<file path="src/rtl/rvj1_mem_pkg.sv">
// Shared memory-side types for the rvj1 core: RAM owner tag and default sizes.
package rvj1_mem_pkg;

    localparam int ADDR_W_DEF = 4;
    localparam int DATA_W_DEF = 32;

    typedef enum logic [1:0] {
        OWN_NONE = 2'd0,
        OWN_IF   = 2'd1,
        OWN_D    = 2'd2
    } owner_t;

endpackage

</file>
<file path="src/rtl/rvj1_arb_pick.sv">
// Two-way grant selector; gnt = {data, fetch}, one-hot or zero.
// RVJ1_ARB_RR_EN selects round-robin instead of data priority with starvation guard.
module rvj1_arb_pick (
    input  logic       if_req,
    input  logic       d_req,
    input  logic       wait_sat,
    input  logic       rr_d,
    output logic [1:0] gnt
);

`ifdef RVJ1_ARB_RR_EN
    logic unused_sat;
    assign unused_sat = wait_sat;
`else
    logic unused_rr;
    assign unused_rr = rr_d;
`endif

    always_comb begin
        gnt = {d_req, if_req};
        if (if_req && d_req) begin
`ifdef RVJ1_ARB_RR_EN
            // Pointer holds the last winner; the other side goes next.
            gnt = rr_d ? 2'b01 : 2'b10;
`else
            gnt = wait_sat ? 2'b01 : 2'b10;
`endif
        end
    end

endmodule

</file>
<file path="src/rtl/rvj1_ram_arbiter.sv">
// Shares one single-port sync RAM between fetch and load/store ports.
// Build option RVJ1_ARB_RR_EN: round-robin arbitration, no wait counter.
module rvj1_ram_arbiter
    import rvj1_mem_pkg::*;
#(
    parameter int ADDR_W   = ADDR_W_DEF,
    parameter int DATA_W   = DATA_W_DEF,
    parameter int MAX_WAIT = 3
) (
    input  logic              clk,
    input  logic              rst,
    input  logic              if_req,
    input  logic [ADDR_W-1:0] if_addr,
    output logic              if_gnt,
    output logic              if_rvalid,
    output logic [DATA_W-1:0] if_rdata,
    input  logic              d_req,
    input  logic              d_we,
    input  logic [ADDR_W-1:0] d_addr,
    input  logic [DATA_W-1:0] d_wdata,
    output logic              d_gnt,
    output logic              d_rvalid,
    output logic [DATA_W-1:0] d_rdata,
    output logic              ram_we,
    output logic [ADDR_W-1:0] ram_addr,
    output logic [DATA_W-1:0] ram_di,
    input  logic [DATA_W-1:0] ram_dout
);

    logic [1:0]        pick;
    logic              wait_sat;
    logic              rr_d;
    owner_t            owner;
    logic [ADDR_W-1:0] addr_q;
    logic [DATA_W-1:0] if_hold;
    logic [DATA_W-1:0] d_hold;

    rvj1_arb_pick u_pick (
        .if_req   (if_req),
        .d_req    (d_req),
        .wait_sat (wait_sat),
        .rr_d     (rr_d),
        .gnt      (pick)
    );

    assign if_gnt = pick[0] & ~rst;
    assign d_gnt  = pick[1] & ~rst;

    // Idle cycles keep the last address so the RAM port does not toggle.
    assign ram_we   = d_gnt & d_we;
    assign ram_di   = d_wdata;
    assign ram_addr = d_gnt  ? d_addr :
                      if_gnt ? if_addr : addr_q;

    assign if_rvalid = (owner == OWN_IF);
    assign d_rvalid  = (owner == OWN_D);
    assign if_rdata  = if_rvalid ? ram_dout : if_hold;
    assign d_rdata   = d_rvalid ? ram_dout : d_hold;

`ifdef RVJ1_ARB_RR_EN
    assign wait_sat = 1'b0;
`else
    logic [3:0] wait_cnt;

    assign wait_sat = (wait_cnt == 4'(MAX_WAIT));

    always_ff @(posedge clk or posedge rst) begin
        if (rst) begin
            wait_cnt <= '0;
        end else if (!if_req || if_gnt) begin
            wait_cnt <= '0;
        end else if (d_gnt && !wait_sat) begin
            wait_cnt <= wait_cnt + 4'd1;
        end
    end
`endif

    always_ff @(posedge clk or posedge rst) begin
        if (rst) begin
            owner   <= OWN_NONE;
            rr_d    <= 1'b1;
            addr_q  <= '0;
            if_hold <= '0;
            d_hold  <= '0;
        end else begin
            owner <= d_gnt  ? OWN_D :
                     if_gnt ? OWN_IF : OWN_NONE;
            if (d_gnt || if_gnt) begin
                addr_q <= ram_addr;
                rr_d   <= d_gnt;
            end
            if (owner == OWN_IF) begin
                if_hold <= ram_dout;
            end
            if (owner == OWN_D) begin
                d_hold <= ram_dout;
            end
        end
    end

endmodule

</file>
<file path="config.mk">
export PLATFORM = asap7
export DESIGN_NAME = rvj1_ram_arbiter
export DESIGN_NICKNAME = d
export VERILOG_FILES = /design/src/rtl/rvj1_mem_pkg.sv /design/src/rtl/rvj1_arb_pick.sv /design/src/rtl/rvj1_ram_arbiter.sv
export SDC_FILE = /design/constraint.sdc
export NUM_CORES = 1
export LEC_CHECK = 0
export BUFFER_PORTS_ARGS = -buffer_cell BUFx2_ASAP7_75t_R
export CAP_MARGIN = 0
export CORE_ASPECT_RATIO = 0.75
export CORE_UTILIZATION = 33
export CORNER = TC
export DETAILED_ROUTE_END_ITERATION = 8
export SLEW_MARGIN = 40
export SYNTH_ARGS = -nofsm -noshare
export SYNTH_HDL_FRONTEND = slang
export SYNTH_SLANG_ARGS = --single-unit
</file>
<file path="constraint.sdc">
# times in ps, capacitances in fF
create_clock -name clk -period 423 [get_ports clk]
set_clock_uncertainty 20 [all_clocks]
set_input_delay 42.3 -clock clk [delete_from_list [all_inputs] [get_ports clk]]
set_output_delay 42.3 -clock clk [all_outputs]
set_load 10 [all_outputs]
</file>
# ---- Yosys cells after proc, flatten, opt, wreduce, memory -nomap -nowiden
# Cells that the tools add are included.
# W data, S select, Z words.
dict set report op_classes {
  add_sub_neg 1
  n_eq_ne 3
  n_mux 10
  bitwise_logic 4
  reduce_logical 7
}
# cell n
set op_table {}
lappend op_table {{$mux W32} 2}
lappend op_table {{$mux W4} 4}
lappend op_table {{$mux W2} 3}
lappend op_table {{$add A4 B1 Y4 const B} 1}
lappend op_table {{$eq A4 B2 Y1 const B} 1}
lappend op_table {{$and A1 B1 Y1} 3}
lappend op_table {{$eq A2 B1 Y1 const B} 1}
lappend op_table {{$eq A2 B2 Y1 const B} 1}
lappend op_table {{$logic_and A1 B1 Y1} 2}
lappend op_table {{$logic_not A1 Y1} 2}
lappend op_table {{$logic_or A1 B1 Y1} 2}
lappend op_table {{$reduce_bool A2 Y1} 1}
lappend op_table {{$mux W1} 1}
lappend op_table {{$not A1 Y1} 1}
dict set report word_totals {
  register_bits 74
  in_bits 77
  out_inout_bits 105
  word_cells 30
}

# ---- Depth between registers and ports, before layout
# Gate-level depths: netlist (run 1).
dict set report depth {
  word_depth 7
  mapped_depth 6
  depth_no_buf 4
}

# ---- By module
# A second synthesis (run 1) with hierarchy kept.
dict set report unflattened {
  cells_unflattened 297
  area_unflattened_um2 48.216
}
# mod instances cells_each area_each_um2 seq_area_each_um2
set by_module_without_submodules {}
lappend by_module_without_submodules {rvj1_ram_arbiter 1 294 47.939 28.431}
lappend by_module_without_submodules {rvj1_arb_pick 1 3 0.277 0.000}

# ---- Worst setup path before layout (run 1)
# OpenSTA, ideal clock, no wires.
dict set report synth_timing {
  kind {input port to output port}
  from {input rst}
  to {output ram_addr[0]}
  t_arrival_ps 320.2
  path_slack_ps 40.5
  stages 4
  path_cell_list {INVx2 OA211x2 BUFx6f AO222x2}
}
dict set report synth_between {
  elab_chain_cells 4
  word_cells_on_any_way 5
  classes_between {mux: 2; bitwise: 3}
}
# item line
set synth_rtl {}
lappend synth_rtl {{start: declaration} rvj1_ram_arbiter.sv:11} ;# input logic rst,
lappend synth_rtl {{$not A1 Y1} rvj1_ram_arbiter.sv:46} ;# assign if_gnt = pick[0] & ~rst;
lappend synth_rtl {{$and A1 B1 Y1} rvj1_ram_arbiter.sv:46}
lappend synth_rtl {{via if_gnt} rvj1_ram_arbiter.sv:14} ;# output logic if_gnt,
lappend synth_rtl {{$mux W4} rvj1_ram_arbiter.sv:53} ;# if_gnt ? if_addr : addr_q;
lappend synth_rtl {{$mux W4} rvj1_ram_arbiter.sv:52} ;# assign ram_addr = d_gnt ? d_addr :
lappend synth_rtl {{end: declaration} rvj1_ram_arbiter.sv:25} ;# output logic [ADDR_W-1:0] ram_addr,
# The timed path passes the listed nets, and every way through them passes these cells.

# ---- Worst setup path in the final report (run 1)
dict set report layout_timing {
  from {register wait_cnt[1]}
  to {output ram_addr[2]}
}
dict set report layout_between {
  elab_chain_cells 6
  word_cells_on_any_way 7
  classes_between {eq/ne: 1; mux: 4; bitwise: 2}
}
# item line
set layout_rtl {}
lappend layout_rtl {{start: declaration} rvj1_ram_arbiter.sv:63} ;# logic [3:0] wait_cnt;
lappend layout_rtl {{start signal: assignment} rvj1_ram_arbiter.sv:73} ;# wait_cnt <= wait_cnt + 4'd1;
lappend layout_rtl {{$eq A4 B2 Y1 (*)} rvj1_ram_arbiter.sv:65} ;# assign wait_sat = (wait_cnt == 4'(MAX_WAIT));
lappend layout_rtl {{$mux W2 (*)} rvj1_arb_pick.sv:26} ;# gnt = wait_sat ? 2'b01 : 2'b10;
lappend layout_rtl {{$mux W2 (*)} rvj1_arb_pick.sv:21} ;# if (if_req && d_req) begin
lappend layout_rtl {{$and A1 B1 Y1} rvj1_ram_arbiter.sv:46}
lappend layout_rtl {{$mux W4} rvj1_ram_arbiter.sv:53}
lappend layout_rtl {{$mux W4 (*)} rvj1_ram_arbiter.sv:52}
# Mark *: on every way between the ends. The rest lies on a longest branch, timed or not.

==> results of run 1 <==
path summary, 6_finish.rpt:
kind / from / endpoint / slack [ps] / cells after the start
worst min register to register: d_hold[2] / d_hold[2] / 50 / 2
worst min-delay path: ram_dout[27] / d_hold[27] / 14 / 4
worst max-delay path: wait_cnt[1] / ram_addr[2] / 36 / 6
min in group asynchronous: rst / addr_q[3] / 23 / 4
worst max register to register: wait_cnt[1] / addr_q[2] / 136 / 7
max in group asynchronous: rst / d_hold[17] / 314 / 4
layout make-up:
cell class                      count  area [µm²]
Inverter                           11       0.496
Tap cell                           76        2.22
Timing Repair Buffer              208        15.4
Clock inverter                      3       0.233
Clock buffer                       13        1.57
Sequential cell                    74        28.1
Fill cell                         725        75.5
Multi-Input combinational cell    161        15.2
Tie cell                           74        3.24
metal layers:
metal | GRT usage (%) | routed length (µm)
M7 | 0 | 0
M6 | 0.319 | 2
M5 | 2.45 | 58
M4 | 4.24 | 117
M3 | 12.0 | 448
M2 | 12.5 | 355
layout by cell type, fill, tap and decap left out, drive strengths merged:
cell type	n
AND2	5
AND3	3
AND4	2
AO21	65
AO222	8
AOI211	1
BUF	221
DFFASRHQN	74
INV	14
NOR2	67
OA21	6
OA211	1
OAI21	1
OR3	2
TIEHI	74
registers in the layout, indices dropped and copies added (netlist names):
| name | flops |
|---|---|
| addr_q | 4 |
| d_hold | 32 |
| if_hold | 32 |
| owner | 2 |
| wait_cnt | 4 |
per-stage QoR:
stage / total power [mW] / utilization [%] / hold WS (ps) / cell area (µm²)
after floorplan: 0.446 / - / 25.2 / 50.7
after global placement: 0.475 / 41.0 / 50.7 / 58.2
after detailed placement: 0.476 / 41.0 / 50.8 / 58.2
after CTS: 0.632 / 46.4 / 0.861 / 65.9
after global routing: 0.649 / 46.8 / 8.33 / 66.4
final: 0.628 / 46.8 / 14.2 / 66.4
cells by family after synthesis:
logic type,share of synthesized area (%)
compound gates,17.1
buf+inv,8.87
other cells,0.0921
simple gates,14.9
flops,59.1
worst max-delay path: stages (launching register included):
cell         delay, ps
DFFASRHQNx1         81
NOR2x2              22
AND3x1              31
AOI211x1            21
BUFx6f              26
AO222x2             42
BUFx2               37
where the power goes:
| part | total (mW) | switching (mW) | internal [mW] |
|---|---|---|---|
| registers | 0.218 | 0.0142 | 0.204 |
| clock network | 0.143 | 0.0720 | 0.0710 |
| logic | 0.267 | 0.184 | 0.0826 |
| total | 0.628 | 0.271 | 0.357 |
repair_timing:
action	CTS	global route
setup buffers	0	2
setup endpoints to repair	0	4
endpoints found under the hold margin	72	4
hold buffers	80	4
==> impl_metrics.env, run 1 <==
export IMPL_powerDensity_nw_per_um2=9460
export IMPL_cts_made_buffers=9
export IMPL_ant_nets=0
export IMPL_critPathLaunchType="register"
export IMPL_htreeDepth=3
export IMPL_vias=3660
export IMPL_portBuffers=117
export IMPL_gp_congestion=0.522
export IMPL_clk_path_buf_depth=2
export IMPL_ios=182
export IMPL_slew_headroom_pct=59.2
export IMPL_cp_end_kind="primary output"
export IMPL_antenna_cells=0
export IMPL_cts_tree="built"
export IMPL_yosysTopAreaCellShare_pct=59.1
export IMPL_setup_ws_ps=36.1
export IMPL_ys_top_cells_by_area="DFFASRHQNx1 (59%), AO21x1 (12%), NOR2x1 (12%)"
export IMPL_setup_viol=0
export IMPL_worstSkewPairLatency_ps=63
export IMPL_die_area_um2=196
export IMPL_drive_gt1_share_pct=45.8
export IMPL_dp_cells=518
export IMPL_instances_no_fill=620
export IMPL_grt_max_degree=78
export IMPL_drc=0
export IMPL_place_ws_ps=80.2
export IMPL_max_freq_ghz=2.58
export IMPL_viasPerCell=5.90
export IMPL_rsz0062_at_grt="false"
export IMPL_wl_per_cell_um=1.58
export IMPL_wirelength_um=982
export IMPL_worstSetupPathType="reg -> out"
export IMPL_hpwl_um=659
export IMPL_synth_ff_type="DFFASRHQNx1"
export IMPL_track_usage_pct=6.31
export IMPL_clkSinkCount=74
export IMPL_layout_nets=616
export IMPL_cts_resized=0
export IMPL_power_ir_vdd_worst_uv=2210
export IMPL_worstMarginPinSlew_ps=131
export IMPL_worstPathRequired_ps=361
export IMPL_syn_area_um2=47.5
export IMPL_yosys_area_top_type="DFFASRHQNx1"
export IMPL_ys_warn_count=1
export IMPL_drt_pass1_iterations=3
export IMPL_drt_iter0_markers=63
export IMPL_grt_overflow_total=0
export IMPL_status="complete, no violations"
export IMPL_fp_row_count=38
export IMPL_finalCriticalPeriod_ps=387
export IMPL_clkSlewWorstSetupHoldPaths_ps=24
export IMPL_path_max_fanout=9
export IMPL_die_y_um=12.4
export IMPL_drv_slew=0
export IMPL_synth_most_common_cell="DFFASRHQNx1"
export IMPL_arrival_ps=325
export IMPL_coreArea_um2=142
export IMPL_period_share_pct=91.5
export IMPL_yosys_register_bits=74
export IMPL_grt_pass1_wl_um=1590
export IMPL_seq_area_frac_synth_pct=59.1
export IMPL_syn_mean_instance_area_um2=0.162
export IMPL_synthTopCellsByCount="DFFASRHQNx1 (74), AO21x1 (65), NOR2x1 (65)"
export IMPL_p_leak_nw=42.3
export IMPL_max_cap_viol_count=0
export IMPL_synth_cell_types=20
export IMPL_postSynth_asyncResetShare_pct=100
export IMPL_hold_viol=0
export IMPL_die_w_um=15.9
export IMPL_fin_setup_tns_ps=0
export IMPL_syn2layout_area_growth_pct=39.7
export IMPL_hold_class="in -> reg"
export IMPL_synthCells=294
export IMPL_clk_root_buffer_cell="BUFx4"
export IMPL_start_util_pct=33.5
export IMPL_grt_pass1_vias=3520
(Power assumes the default switching activity.)
==> run 2: changes to the inputs <==
clock period = 500 ps   (was 423 ps; I/O delays follow)
==> impl_metrics.env, run 2 (synthesized netlist as in run 1, its figures left out) <==
export IMPL_status="complete, no violations"
export IMPL_die_y_um=12.4
export IMPL_power_ir_vdd_worst_uv=2090
export IMPL_cp_end_kind="primary output"
export IMPL_vias=3490
export IMPL_layout_nets=578
export IMPL_critPathLaunchType="register"
export IMPL_start_util_pct=33.5
export IMPL_drive_gt1_share_pct=41.7
export IMPL_drt_iter0_markers=76
export IMPL_track_usage_pct=6.12
export IMPL_coreArea_um2=142
export IMPL_max_freq_ghz=2.33
export IMPL_clk_root_buffer_cell="BUFx4"
export IMPL_final_area_um2=63.6
export IMPL_setup_viol=0
export IMPL_path_max_fanout=11
export IMPL_place_ws_ps=142
export IMPL_p_leak_nw=39.7
export IMPL_utilization_pct=44.8
export IMPL_final_common_cell="BUFx2"
export IMPL_drc=0
export IMPL_viasPerCell=6.00
export IMPL_grt_pass1_vias=3396
export IMPL_nFillCells=703
export IMPL_antenna_cells=0
export IMPL_r2r_start="wait_cnt[1]"
export IMPL_powerDensity_nw_per_um2=8320
export IMPL_instances_no_fill=582
export IMPL_wirelength_um=969
export IMPL_layout_common_cells="BUFx2 (164), DFFASRHQNx1 (74), TIEHIx1 (74), AO21x1 (65), NOR2x1 (65)"
export IMPL_fp_row_count=38
export IMPL_cts_tree="built"
export IMPL_grt_max_degree=41
export IMPL_r2r_cells=5
export IMPL_holdWs_ps=4.73
export IMPL_m3_length_um=413
export IMPL_hold_viol=0
export IMPL_htreeDepth=3
export IMPL_arrival_ps=360
export IMPL_dp_cells=519
export IMPL_clkSlewWorstSetupHoldPaths_ps=24
export IMPL_drv_slew=0
export IMPL_setup_ws_ps=70.1
export IMPL_die_area_um2=196
export IMPL_cts_setup_buffers=0
export IMPL_hpwl_um=690
export IMPL_p_total_uw=529
export IMPL_ios=182
export IMPL_startpoint="wait_cnt[1]"
export IMPL_place_area_um2=58.3
export IMPL_portBuffers=117
export IMPL_clk_path_buf_depth=2
export IMPL_reg2reg_slack_ps=197
export IMPL_worstPathRequired_ps=430
export IMPL_worstSetupPathType="reg -> out"
export IMPL_wl_m2_um=364
export IMPL_reg_top3="d_hold: 32 flops, if_hold: 32 flops"
export IMPL_rsz0062_at_grt="false"
export IMPL_ant_nets=0
export IMPL_die_w_um=15.9
export IMPL_gp_congestion=0.536
export IMPL_syn2layout_area_growth_pct=33.9
export IMPL_max_cap_viol_count=0
export IMPL_finalCriticalPeriod_ps=430
export IMPL_worstMarginPinSlew_ps=134
export IMPL_grt_pass1_wl_um=1530
export IMPL_rr_endpoint="addr_q[1]"
export IMPL_cts_made_buffers=9
export IMPL_wl_m4_um=111
export IMPL_crit_path_end="ram_addr[3]"
export IMPL_clkSinkCount=74
export IMPL_drt_pass1_iterations=2
export IMPL_grt_overflow_total=0
export IMPL_slew_headroom_pct=58.2
export IMPL_wl_per_cell_um=1.66
export IMPL_period_share_pct=86.0
export IMPL_worstSkewPairLatency_ps=64
export IMPL_hold_class="in -> reg"
export IMPL_fin_setup_tns_ps=0
==> run 2: cell types whose count changed in the layout (fill, tap and decap cells not counted), sizes merged <==
cell  previous run  this run
BUF            221       182
INV             14        15
==> run 2: worst max-delay path, cell delays in order, from the launching register on <==
cell,delay [ps]
DFFASRHQNx1,81
NOR2x2,23
AND3x1,32
AOI211x1,59
AO222x2,61
BUFx2,37
==> run 2: how the worst min path moves through the flow <==
stage | from | to | depth (start not counted)
floorplan | if_req | wait_cnt[1] | 1
global placement | d_hold[2] | d_hold[2] | 2
detailed placement | d_hold[2] | d_hold[2] | 2
CTS | ram_dout[24] | if_hold[24] | 3
global route | ram_dout[0] | if_hold[0] | 3
finish | ram_dout[21] | if_hold[21] | 3
==> run 2: repair_timing <==
item	4_1_cts	5_1_grt
hold buffers	41	6
resized for setup	0	0
hold endpoints to repair	71	9
==> run 2: cell type report <==
class / count / area [µm²] / share of cell area [%]
inverter: 11 / 0.496 / 0.779
tap: 76 / 2.22 / 3.48
clock inverter: 4 / 0.379 / 0.596
multi-input combinational: 161 / 15.2 / 23.9
clock buffer: 12 / 1.50 / 2.36
tie: 74 / 3.24 / 5.09
timing repair buffer: 170 / 12.5 / 19.7
sequential: 74 / 28.1 / 44.1
==> run 2: report_power, final <==
| part | switching (mW) | internal, mW | total, mW | leakage, nW |
|---|---|---|---|---|
| Clock | 0.0643 | 0.0599 | 0.124 | 2.39 |
| Sequential | 0.0121 | 0.172 | 0.184 | 12.4 |
| Combinational | 0.155 | 0.0660 | 0.221 | 24.9 |
==> run 2: per-layer routing <==
layer	part of all wire, %	track usage [%]
M7	0	0
M6	0.21	0.319
M5	7.9	3.24
M4	11	3.75
M3	43	10.7
M2	38	12.8
